File: src/rtl/apb_master_if.sv
// APB bus between one requester and one slave; signal names follow the requester's view.
interface apb_master_if #(
  parameter int ADDR_W = 32,
  parameter int DATA_W = 32
);
  logic              psel_o;
  logic              penable_o;
  logic [ADDR_W-1:0] paddr_o;
  logic              pwrite_o;
  logic [DATA_W-1:0] pwdata_o;
  logic [DATA_W-1:0] prdata_i;
  logic              pready_i;

  modport master (
    output psel_o, penable_o, paddr_o, pwrite_o, pwdata_o,
    input  prdata_i, pready_i
  );

  modport slave (
    input  psel_o, penable_o, paddr_o, pwrite_o, pwdata_o,
    output prdata_i, pready_i
  );
endinterface

File: src/rtl/apb_master.sv
// Single-outstanding APB requester: command strobe -> SETUP -> ACCESS (waits, timeout) -> done.
module apb_master #(
  parameter int ADDR_W  = 32,
  parameter int DATA_W  = 32,
  parameter int TIMEOUT = 16
) (
  input  logic              pclk,
  input  logic              preset_n,
  input  logic [1:0]        add_i,
  input  logic [ADDR_W-1:0] addr_i,
  input  logic [DATA_W-1:0] wdata_i,
  output logic              busy_o,
  output logic              done_o,
  output logic              err_o,
  output logic [DATA_W-1:0] rdata_o,
  apb_master_if.master      apb
);
  localparam int CW = $clog2(TIMEOUT + 1);

  typedef enum logic [1:0] {IDLE, SETUP, ACCESS} state_t;

  state_t            state, state_n;
  logic [CW-1:0]     cnt, cnt_n;
  logic              psel, psel_n, pen, pen_n, pwrite, pwrite_n;
  logic [ADDR_W-1:0] paddr, paddr_n;
  logic [DATA_W-1:0] pwdata, pwdata_n, rdata, rdata_n;
  logic              done, done_n, err, err_n;

  always_ff @(posedge pclk or negedge preset_n) begin
    if (!preset_n) begin
      state  <= IDLE;
      cnt    <= '0;
      psel   <= 1'b0;
      pen    <= 1'b0;
      pwrite <= 1'b0;
      paddr  <= '0;
      pwdata <= '0;
      rdata  <= '0;
      done   <= 1'b0;
      err    <= 1'b0;
    end else begin
      state  <= state_n;
      cnt    <= cnt_n;
      psel   <= psel_n;
      pen    <= pen_n;
      pwrite <= pwrite_n;
      paddr  <= paddr_n;
      pwdata <= pwdata_n;
      rdata  <= rdata_n;
      done   <= done_n;
      err    <= err_n;
    end
  end

  always_comb begin
    state_n  = state;
    cnt_n    = cnt;
    psel_n   = psel;
    pen_n    = pen;
    pwrite_n = pwrite;
    paddr_n  = paddr;
    pwdata_n = pwdata;
    rdata_n  = rdata;
    done_n   = 1'b0;
    err_n    = err;
    case (state)
      IDLE: begin
        // add_i[0] set means READ (01) or WRITE (11); 00/10 are NOPs
        if (add_i[0]) begin
          paddr_n  = addr_i;
          pwrite_n = add_i[1];
          if (add_i[1]) pwdata_n = wdata_i;
          psel_n   = 1'b1;
          cnt_n    = '0;
          state_n  = SETUP;
        end
      end
      SETUP: begin
        pen_n   = 1'b1;
        state_n = ACCESS;
      end
      ACCESS: begin
        if (apb.pready_i) begin
          if (!pwrite) rdata_n = apb.prdata_i;
          done_n  = 1'b1;
          err_n   = 1'b0;
          psel_n  = 1'b0;
          pen_n   = 1'b0;
          state_n = IDLE;
        end else if (cnt == CW'(TIMEOUT - 1)) begin
          // this edge is the TIMEOUT-th not-ready ACCESS edge: abort
          done_n  = 1'b1;
          err_n   = 1'b1;
          psel_n  = 1'b0;
          pen_n   = 1'b0;
          state_n = IDLE;
        end else begin
          cnt_n = cnt + CW'(1);
        end
      end
      default: state_n = IDLE;
    endcase
  end

  assign apb.psel_o    = psel;
  assign apb.penable_o = pen;
  assign apb.paddr_o   = paddr;
  assign apb.pwrite_o  = pwrite;
  assign apb.pwdata_o  = pwdata;
  assign busy_o        = psel;
  assign done_o        = done;
  assign err_o         = err;
  assign rdata_o       = rdata;
endmodule

File: src/flat_wrapper.sv
// flat-port wrapper written by rule: the top's interface ports become plain ports
module apb_master_flat 
#(
  parameter int ADDR_W  = 32,
  parameter int DATA_W  = 32,
  parameter int TIMEOUT = 16
)
  (pclk, preset_n, add_i, addr_i, wdata_i, busy_o, done_o, err_o, rdata_o, apb_psel_o, apb_penable_o, apb_paddr_o, apb_pwrite_o, apb_pwdata_o, apb_prdata_i, apb_pready_i);
  apb_master_if #(.ADDR_W(ADDR_W), .DATA_W(DATA_W)) apb_i ();
  input  logic pclk;
  input  logic preset_n;
  input  logic [1:0] add_i;
  input  logic [ADDR_W-1:0] addr_i;
  input  logic [DATA_W-1:0] wdata_i;
  output logic busy_o;
  output logic done_o;
  output logic err_o;
  output logic [DATA_W-1:0] rdata_o;
  output wire logic [$bits(apb_i.psel_o)-1:0] apb_psel_o;
  output wire logic [$bits(apb_i.penable_o)-1:0] apb_penable_o;
  output wire logic [$bits(apb_i.paddr_o)-1:0] apb_paddr_o;
  output wire logic [$bits(apb_i.pwrite_o)-1:0] apb_pwrite_o;
  output wire logic [$bits(apb_i.pwdata_o)-1:0] apb_pwdata_o;
  input wire logic [$bits(apb_i.prdata_i)-1:0] apb_prdata_i;
  input wire logic [$bits(apb_i.pready_i)-1:0] apb_pready_i;
  assign apb_psel_o = apb_i.psel_o;
  assign apb_penable_o = apb_i.penable_o;
  assign apb_paddr_o = apb_i.paddr_o;
  assign apb_pwrite_o = apb_i.pwrite_o;
  assign apb_pwdata_o = apb_i.pwdata_o;
  assign apb_i.prdata_i = apb_prdata_i;
  assign apb_i.pready_i = apb_pready_i;
  apb_master #(.ADDR_W(ADDR_W), .DATA_W(DATA_W), .TIMEOUT(TIMEOUT)) u_core (.pclk(pclk), .preset_n(preset_n), .add_i(add_i), .addr_i(addr_i), .wdata_i(wdata_i), .busy_o(busy_o), .done_o(done_o), .err_o(err_o), .rdata_o(rdata_o), .apb(apb_i));
endmodule
File: config.mk
export PLATFORM = ihp-sg13g2
export DESIGN_NAME = apb_master_flat
export DESIGN_NICKNAME = d
export VERILOG_FILES = /design/src/rtl/apb_master_if.sv /design/src/rtl/apb_master.sv /design/src/flat_wrapper.sv
export SDC_FILE = /design/constraint.sdc
export NUM_CORES = 1
export LEC_CHECK = 0
export BUFFER_PORTS_ARGS = -buffer_cell sg13g2_buf_4
export CORE_MARGIN = 22
export CORE_UTILIZATION = 45
export DETAILED_ROUTE_END_ITERATION = 10
export PLACE_DENSITY = 0.85
export RECOVER_POWER = 50
export SYNTH_ARGS = -nofsm -noshare
export SYNTH_HDL_FRONTEND = slang
export SYNTH_SLANG_ARGS = --single-unit
File: constraint.sdc
create_clock -name pclk -period 1.4 [get_ports pclk]
set_clock_uncertainty 0.05 [all_clocks]
set_input_delay 0.07 -clock pclk [delete_from_list [all_inputs] [get_ports pclk]]
set_output_delay 0.07 -clock pclk [all_outputs]
set_load 0.05 [all_outputs]
-- After elaboration in Yosys (flattened, before gate mapping)
Cells that the tools add are included.
Widths: inputs -> output; s select.
- input bits: 101
- register bits: 108
- output and inout bits: 102
- reductions and logical operators: 12
- equal/unequal tests: 7
- multiplexer cells: 18
- $add $sub $neg: 1
- bitwise operators: 1
- operators by type and width (operator ; number):
    $mux 5 ; 3
    $pmux 5 s2 ; 1
    $reduce_and 3->1 ; 3
    $mux 1 ; 8
    $reduce_and 2->1 ; 4
    $mux 2 ; 3
    $ne 2x2->1 const B ; 3
    $pmux 2 s3 ; 1
    $reduce_bool 2->1 ; 3
    $add 5x1->5 const B ; 1
    $eq 5x4->1 const B ; 1
    $pmux 1 s2 ; 2
    $reduce_and 4->1 ; 1
    $ne 3x2->1 const B ; 1
    $eq 2x1->1 const B ; 1
    $eq 2x2->1 const B ; 1
    $logic_not 2->1 ; 1
    $not 1->1 ; 1

-- Longest topological paths before layout
Gate-level depths: netlist of the first run.
- word-level depth: 4
- gate-level depth with buffers: 6
- gate-level depth less buffers: 4

-- Least setup slack after synthesis of the first run
OpenSTA, ideal clock, no wires.
- kind: register to register
- from: reg u_core.pwrite, in the netlist u_core.apb.pwrite_o
- to: reg u_core.rdata[0], in the netlist u_core.rdata_o[0]
- arrival: 868 ps
- slack: 359 ps
- cell stages (with the launch flop): 4
- library setup time: 123 ps
- path buffers: 1
- path through: dfrbpq_1 nor3_2 buf_8 mux2_1
- word-level cells in the longest chain between the ends: 2
- RTL lines (what ; line ; RTL):
    start: declaration ; apb_master.sv:24 ; logic psel, psel_n, pen, pen_n, pwrite, pwrite_n;
    start signal: assignment ; apb_master.sv:46 ; pwrite <= pwrite_n;
    $not 1->1 (no source line) ; n/a ;
    $reduce_and 3->1 (no source line) ; n/a ;
    end signal: assignment ; apb_master.sv:49 ; rdata <= rdata_n;
    end: declaration ; apb_master.sv:26 ; logic [DATA_W-1:0] pwdata, pwdata_n, rdata, rdata_n;
Every way passes these cells.
A chain may end at the register's enable or synchronous reset.

-- Final worst setup path of the first run
- from: reg u_core.state[0]
- to: reg u_core.paddr[0], in the netlist u_core.apb.paddr_o[0]
- word-level cells in the longest chain between the ends: 2
- RTL lines (what ; line ; RTL):
    start: declaration ; apb_master.sv:22 ; state_t state, state_n;
    start signal: assignment ; apb_master.sv:42 ; state <= state_n;
    $logic_not 2->1 ; apb_master.sv:66 ; case (state)
    $reduce_and 2->1 (no source line) ; n/a ;
    end signal: assignment ; apb_master.sv:47 ; paddr <= paddr_n;
    end: declaration ; apb_master.sv:25 ; logic [ADDR_W-1:0] paddr, paddr_n;
Every way passes these cells.

==> flow_summary.toml, run 1 <==
[synth]
syn_inst = 257
synth_nets = 358
avgSynthCellArea_um2 = 29.8
ys_seq_area_share_pct = 69.0
netlist_area_um2 = 7670
synth.distinct_cells = 24
ys_ff_latch = 108
yosysWarnings = 1

[sta]
drv_fanout = 1
fin_hold_ws_ps = 162
setup_ws_ps = 118
grt_setup_unrepaired = "no"
relSlewSlack_pct = 88.6
final_max_slew_viol_count = 0
fin_setup_tns_ps = 0
tightestPinTransition_ps = 286
fin_crit_sh_pct = 91.6
fin_crit_ps = 1280
max_freq_ghz = 0.780
hold_viol_final = 0
setup_viol = 0

[pwr]
internal-power_mw = 9.18
combinationalPowerShare_pct = 40.0
p_clk_share_pct = 11.2
seq_power_share_pct = 48.7
worst_ir_drop_vdd_mv = 19.2
power_density_nw_per_um2 = 1120
power_mw = 13.8
p_sw_share_pct = 33.5
leakagePower_nw = 418
switchingPower_mw = 4.64

[clocking]
clock-root-buffer = "buf_4"
cts_tree = "done"
postCtsSetupBuffers = 0
clock_latency_ps = 330
cts.sinks = 108
clockBufferDepth = 2
tritoncts.num_buffers = 17
htree_levels = 4
cts_resized = 0
clk_pin_slew_worst_paths_ps = 40

[floorplan]
num_io_pins = 203
start_util_pct = 45.9
rows = 34
taps = 0
die_h_um = 175
dieArea_um2 = 30500
die_w_um = 175
core_um2 = 16700

[detailed_routing]
drt.antenna.violating_nets = 0
vias_per_cell = 5.42
drt-initial-drc-count = 160
drc_errors = 0
num_vias = 3270
totalWireLength_mm = 20.2
wire_per_inst_um = 33.6
routed-wl-metal4_um = 166
metal2_length_mm = 12.2
metal3RoutedLength_mm = 7.86
first_pass_iters = 4

[setup_path]
crit_buf_inv = 2
path_cells = "nor2b_1, and2_1, buf_1, buf_1, mux2_1"
arrival_ps = 1440
max_stage_delay_ps = 250
critPathTopFamily = "buffers and inverters"
startpoint_type = "register"
required_ps = 1560
cpMostUsedCell = "buf_1"
slowest_stage = "buf_1"
setup.worst_path.class = "reg2reg"
cp-end-kind = "register"
cp_max_fo = 8

[place]
place.port_buffers = 202
dp_slack_ps = 143
dpl.hpwl_mm = 14.3
gp_congestion = 0.586
dp.cells = 483

[global_route]
gr-max-usage-layer = "Metal2"
track_usage_pct = 9.19
grt_max_degree = 17
grt_pass1_wl_mm = 30.3
grt_pass1_vias = 3689
grt_use_metal2_pct = 25.6
grtUsagemetal4_pct = 0.193
antenna_found_initial = 0
gr-usage-metal3_pct = 12.6
grt_overflow = 0

[layout]
num-fill-cells = 609
syn2layout_area_growth_pct = 60.8
layout.cells.non_filler = 603
drive_gt1_share_pct = 29.2
layout.nets = 702
num_antenna_cells = 0

[worst_hold_path]
hold_path.class = "in2async"

[job]
cap_violations = 0

[outcome]
status = "finished, violations left"
violations = "fanout limit"
[through the flow]
| step | utilization [%] | instance area, µm² |
|---|---|---|
| CTS | 76.1 | 12700 |
| global placement | 63.9 | 10700 |
| global route | 73.8 | 12300 |
| detailed placement | 63.9 | 10700 |
| finish | 73.8 | 12300 |
| floorplan | - | 7670 |
[layout make-up]
type	count	area, µm²	share of cell area [%]
Multi-Input combinational cell	133	2130	17.3
Clock inverter	4	21.8	0.176
Timing Repair Buffer	337	4480	36.3
Clock buffer	17	392	3.18
Inverter	4	21.8	0.176
Sequential cell	108	5290	42.9
[sequential cells by signal, indices dropped and copies added (netlist names)]
register,cells
u_core.apb.pwdata_o,32
u_core.apb.penable_o,1
u_core.rdata_o,32
u_core.state,2
u_core.done_o,1
u_core.err_o,1
u_core.apb.psel_o,1
u_core.cnt,5
u_core.apb.pwrite_o,1
u_core.apb.paddr_o,32
[power groups by stage]
stage / sequential [mW] / clock (mW) / combinational [mW]
after floorplan: 8.94 / 0 / 1.30
after global placement: 6.75 / 0 / 5.72
after detailed placement: 6.78 / 0 / 5.79
after CTS: 6.76 / 1.60 / 5.97
after global routing: 6.86 / 1.69 / 5.79
final: 6.73 / 1.55 / 5.53
[cells by family after synthesis]
kind of cell / count (synthesis) / synth area share (%)
AOI/OAI and AO/OA: 10 / 1.35
muxes: 98 / 23.2
buffers and inverters: 16 / 3.26
and+or+nand+nor: 24 / 3.00
xor gates and xnor gates: 1 / 0.189
DFF: 108 / 69.0
[path summary, 6_finish.rpt]
check | end | startpoint | depth (start not counted) | slack (ps)
max | u_core.apb.paddr_o[0] | u_core.state[0] | 5 | 120
min | u_core.apb.pwdata_o[7] | preset_n | 2 | 160
max reg2reg | u_core.apb.paddr_o[0] | u_core.state[0] | 5 | 120
min reg2reg | u_core.apb.penable_o | u_core.apb.penable_o | 2 | 230
max in group asynchronous | u_core.apb.paddr_o[9] | preset_n | 3 | 750
min in group pclk | u_core.apb.penable_o | u_core.apb.penable_o | 2 | 230
[routing by layer]
| layer | up-vias | part of all wire (%) |
|---|---|---|
| Metal1 | 1686 | - |
| Metal2 | 1560 | 60 |
| Metal3 | 24 | 39 |
| Metal4 | 0 | 0.82 |
| Metal5 | - | 0 |
[cells in the final DEF, fill, tap and decap left out]
master and instances:
buf_4 153, dfrbpq_1 108, dlygate4sd3_1 99, mux2_1 96, buf_1 83, buf_8 18, inv_1 8, a21oi_1 6
nor2_1 6, nor2b_1 3, nor3_1 3, a21o_1 3, and3_1 2, and2_1 2, nand2b_1 2, mux2_2 2
nand2b_2 1, nor3_2 1, nand2_1 1, nor4_1 1, xnor2_1 1, nand3b_1 1, nand3_1 1, a22oi_1 1
buf_2 1
[repair_timing]
action | in CTS | in global routing
endpoints found under the hold margin | 105 | 0
endpoints found under the setup margin | 0 | 0
hold buffers | 99 | 0
[synthesized netlist by cell type]
| cell type | number | area [µm²] |
|---|---|---|
| buf_1 | 1 | 7.26 |
| buf_2 | 2 | 18.1 |
| and3_1 | 2 | 25.4 |
| a22oi_1 | 1 | 10.8 |
| dfrbpq_1 | 108 | 5290 |
| and2_1 | 2 | 18.1 |
| inv_1 | 4 | 21.8 |
| nor3_1 | 3 | 27.2 |
| a21oi_1 | 6 | 54.4 |
| buf_8 | 8 | 189 |
| nor2_1 | 6 | 43.5 |
| a21o_1 | 3 | 38.1 |
| nand2b_1 | 2 | 18.1 |
| mux2_2 | 2 | 39.9 |
| xnor2_1 | 1 | 14.5 |
| mux2_1 | 96 | 1740 |
| buf_4 | 1 | 14.5 |
| nor4_1 | 1 | 10.9 |
| nor3_2 | 1 | 16.3 |
| nor2b_1 | 3 | 27.2 |
| nand2b_2 | 1 | 14.5 |
| nand3b_1 | 1 | 12.7 |
| nand3_1 | 1 | 9.07 |
| nand2_1 | 1 | 7.26 |
Power figures use the tool's default switching activity.
==> run 2: changes to the inputs <==
--- a/config.mk
+++ b/config.mk
@@ -10,7 +10,6 @@
 export CORE_UTILIZATION = 45
 export DETAILED_ROUTE_END_ITERATION = 10
 export PLACE_DENSITY = 0.85
-export RECOVER_POWER = 50
 export SYNTH_ARGS = -nofsm -noshare
 export SYNTH_HDL_FRONTEND = slang
 export SYNTH_SLANG_ARGS = --single-unit
==> run 2 against run 1 <==
The run still ends with fanout limit unresolved. Register-to-register slack barely moved. Critical path depth rose by 2. Final area rose by 3.1%.
==> flow_summary.toml, run 2 (synthesized netlist as in run 1, its figures left out) <==
[setup_path]
required_ps = 1560
arrival_ps = 1440
cp_max_fo = 8
setup.worst_path.class = "in2reg"
startpoint_type = "primary input"
cp-end-kind = "register"

[sta]
relSlewSlack_pct = 88.5
tightestPinTransition_ps = 288
hold_viol_final = 0
fin_crit_sh_pct = 91.6
grt_setup_unrepaired = "no"
drv_fanout = 1
max_freq_ghz = 0.780
fin_crit_ps = 1280
fin_setup_tns_ps = 0
setup_viol = 0
final_max_slew_viol_count = 0

[detailed_routing]
wire_per_inst_um = 33.5
drc_errors = 0
drt-initial-drc-count = 166
vias_per_cell = 5.43
first_pass_iters = 4
num_vias = 3275
totalWireLength_mm = 20.2
drt.antenna.violating_nets = 0

[layout]
num_antenna_cells = 0
syn2layout_area_growth_pct = 65.8
layout.nets = 702
final_area_um2 = 12700
layout.cells.non_filler = 603
mostFrequentLayoutCell = "buf_4"
layout_common_cells = "205 x buf_4, 108 x dfrbpq_1, 99 x dlygate4sd3_1, 96 x mux2_1, 30 x buf_1"
drive_gt1_share_pct = 38.0

[place]
place.port_buffers = 202
postPlaceCellArea_um2 = 10700
gp_congestion = 0.586
dp.cells = 483
dpl.hpwl_mm = 14.3

[floorplan]
dieArea_um2 = 30500
taps = 0
start_util_pct = 45.9
rows = 34
die_w_um = 175
num_io_pins = 203
die_h_um = 175
core_um2 = 16700

[clocking]
cts_tree = "done"
clockBufferDepth = 2
clock-root-buffer = "buf_4"
cts.sinks = 108
clock_latency_ps = 330
htree_levels = 4
tritoncts.num_buffers = 17
clk_pin_slew_worst_paths_ps = 40

[pwr]
worst_ir_drop_vdd_mv = 19.4
leakagePower_nw = 408
power_density_nw_per_um2 = 1130
power_mw = 14.3

[global_route]
grt_pass1_wl_mm = 30.3
track_usage_pct = 9.19
grt_max_degree = 17
antenna_found_initial = 0
grt_pass1_vias = 3689
grt_overflow = 0

[outcome]
violations = "fanout limit"
status = "finished, violations left"

[worst_hold_path]
hold_path.class = "in2async"

[job]
cap_violations = 0
run 2: cell count changes in the layout (fill, tap and decap cells not counted):
| cell | change |
|---|---|
| buf_1 | -53 |
| buf_4 | +52 |
| buf_2 | +1 |
run 2: report_power, final:
part | internal, mW | switching [mW]
registers | 6.18 | 0.598
clock network | 0.869 | 0.687
logic | 2.59 | 3.40
total | 9.64 | 4.68
run 2: repair_timing:
item / CTS / global route
hold buffers: 99 / 0
endpoints found under the hold margin: 105 / 0
gates resized for setup: 0 / 0
setup buffers: 0 / 0
setup endpoints to repair: 0 / 0
run 2: final cells by class:
type	count	area [µm²]
inverter	4	21.8
clock inverter	4	21.8
fill	571	4000
multi-input combinational	133	2130
timing repair buffer	337	4860
sequential	108	5290
clock buffer	17	392
run 2: path summary, 6_finish.rpt:
path | start | endpoint | slack [ps] | depth (start not counted)
hold / removal | preset_n | u_core.apb.pwdata_o[7] | 40 | 2
hold reg to reg | u_core.apb.penable_o | u_core.apb.penable_o | 240 | 2
max in group asynchronous | preset_n | u_core.rdata_o[2] | 890 | 3
min in group pclk | u_core.apb.penable_o | u_core.apb.penable_o | 240 | 2
setup reg to reg | u_core.state[0] | u_core.apb.paddr_o[0] | 120 | 5
setup / recovery | add_i[0] | u_core.apb.paddr_o[0] | 120 | 7
run 2: through the flow:
stage	worst slack (ps)	hold WS (ps)	utilization, %
final	118	42.8	76.1
after global routing	49.4	32.8	76.1
after CTS	120	33.0	76.1
after detailed placement	143	204	63.9
after global placement	200	203	63.9
after floorplan	359	99.2	-
run 2: routing by layer:
| metal | global-route usage [%] | vias up | routed length (µm) |
|---|---|---|---|
| Metal4 | 0.193 | 0 | 236 |
| Metal3 | 12.6 | 34 | 7870 |
| Metal5 | 0 | - | 0 |
| Metal2 | 25.6 | 1555 | 12100 |
| Metal1 | - | 1686 | - |
run 2: critical path, stage by stage:
cell,delay [ps]
dlygate4sd3_1,350
buf_4,90
nor2b_1,120
and2_1,160
buf_1,180
buf_1,250
mux2_1,220
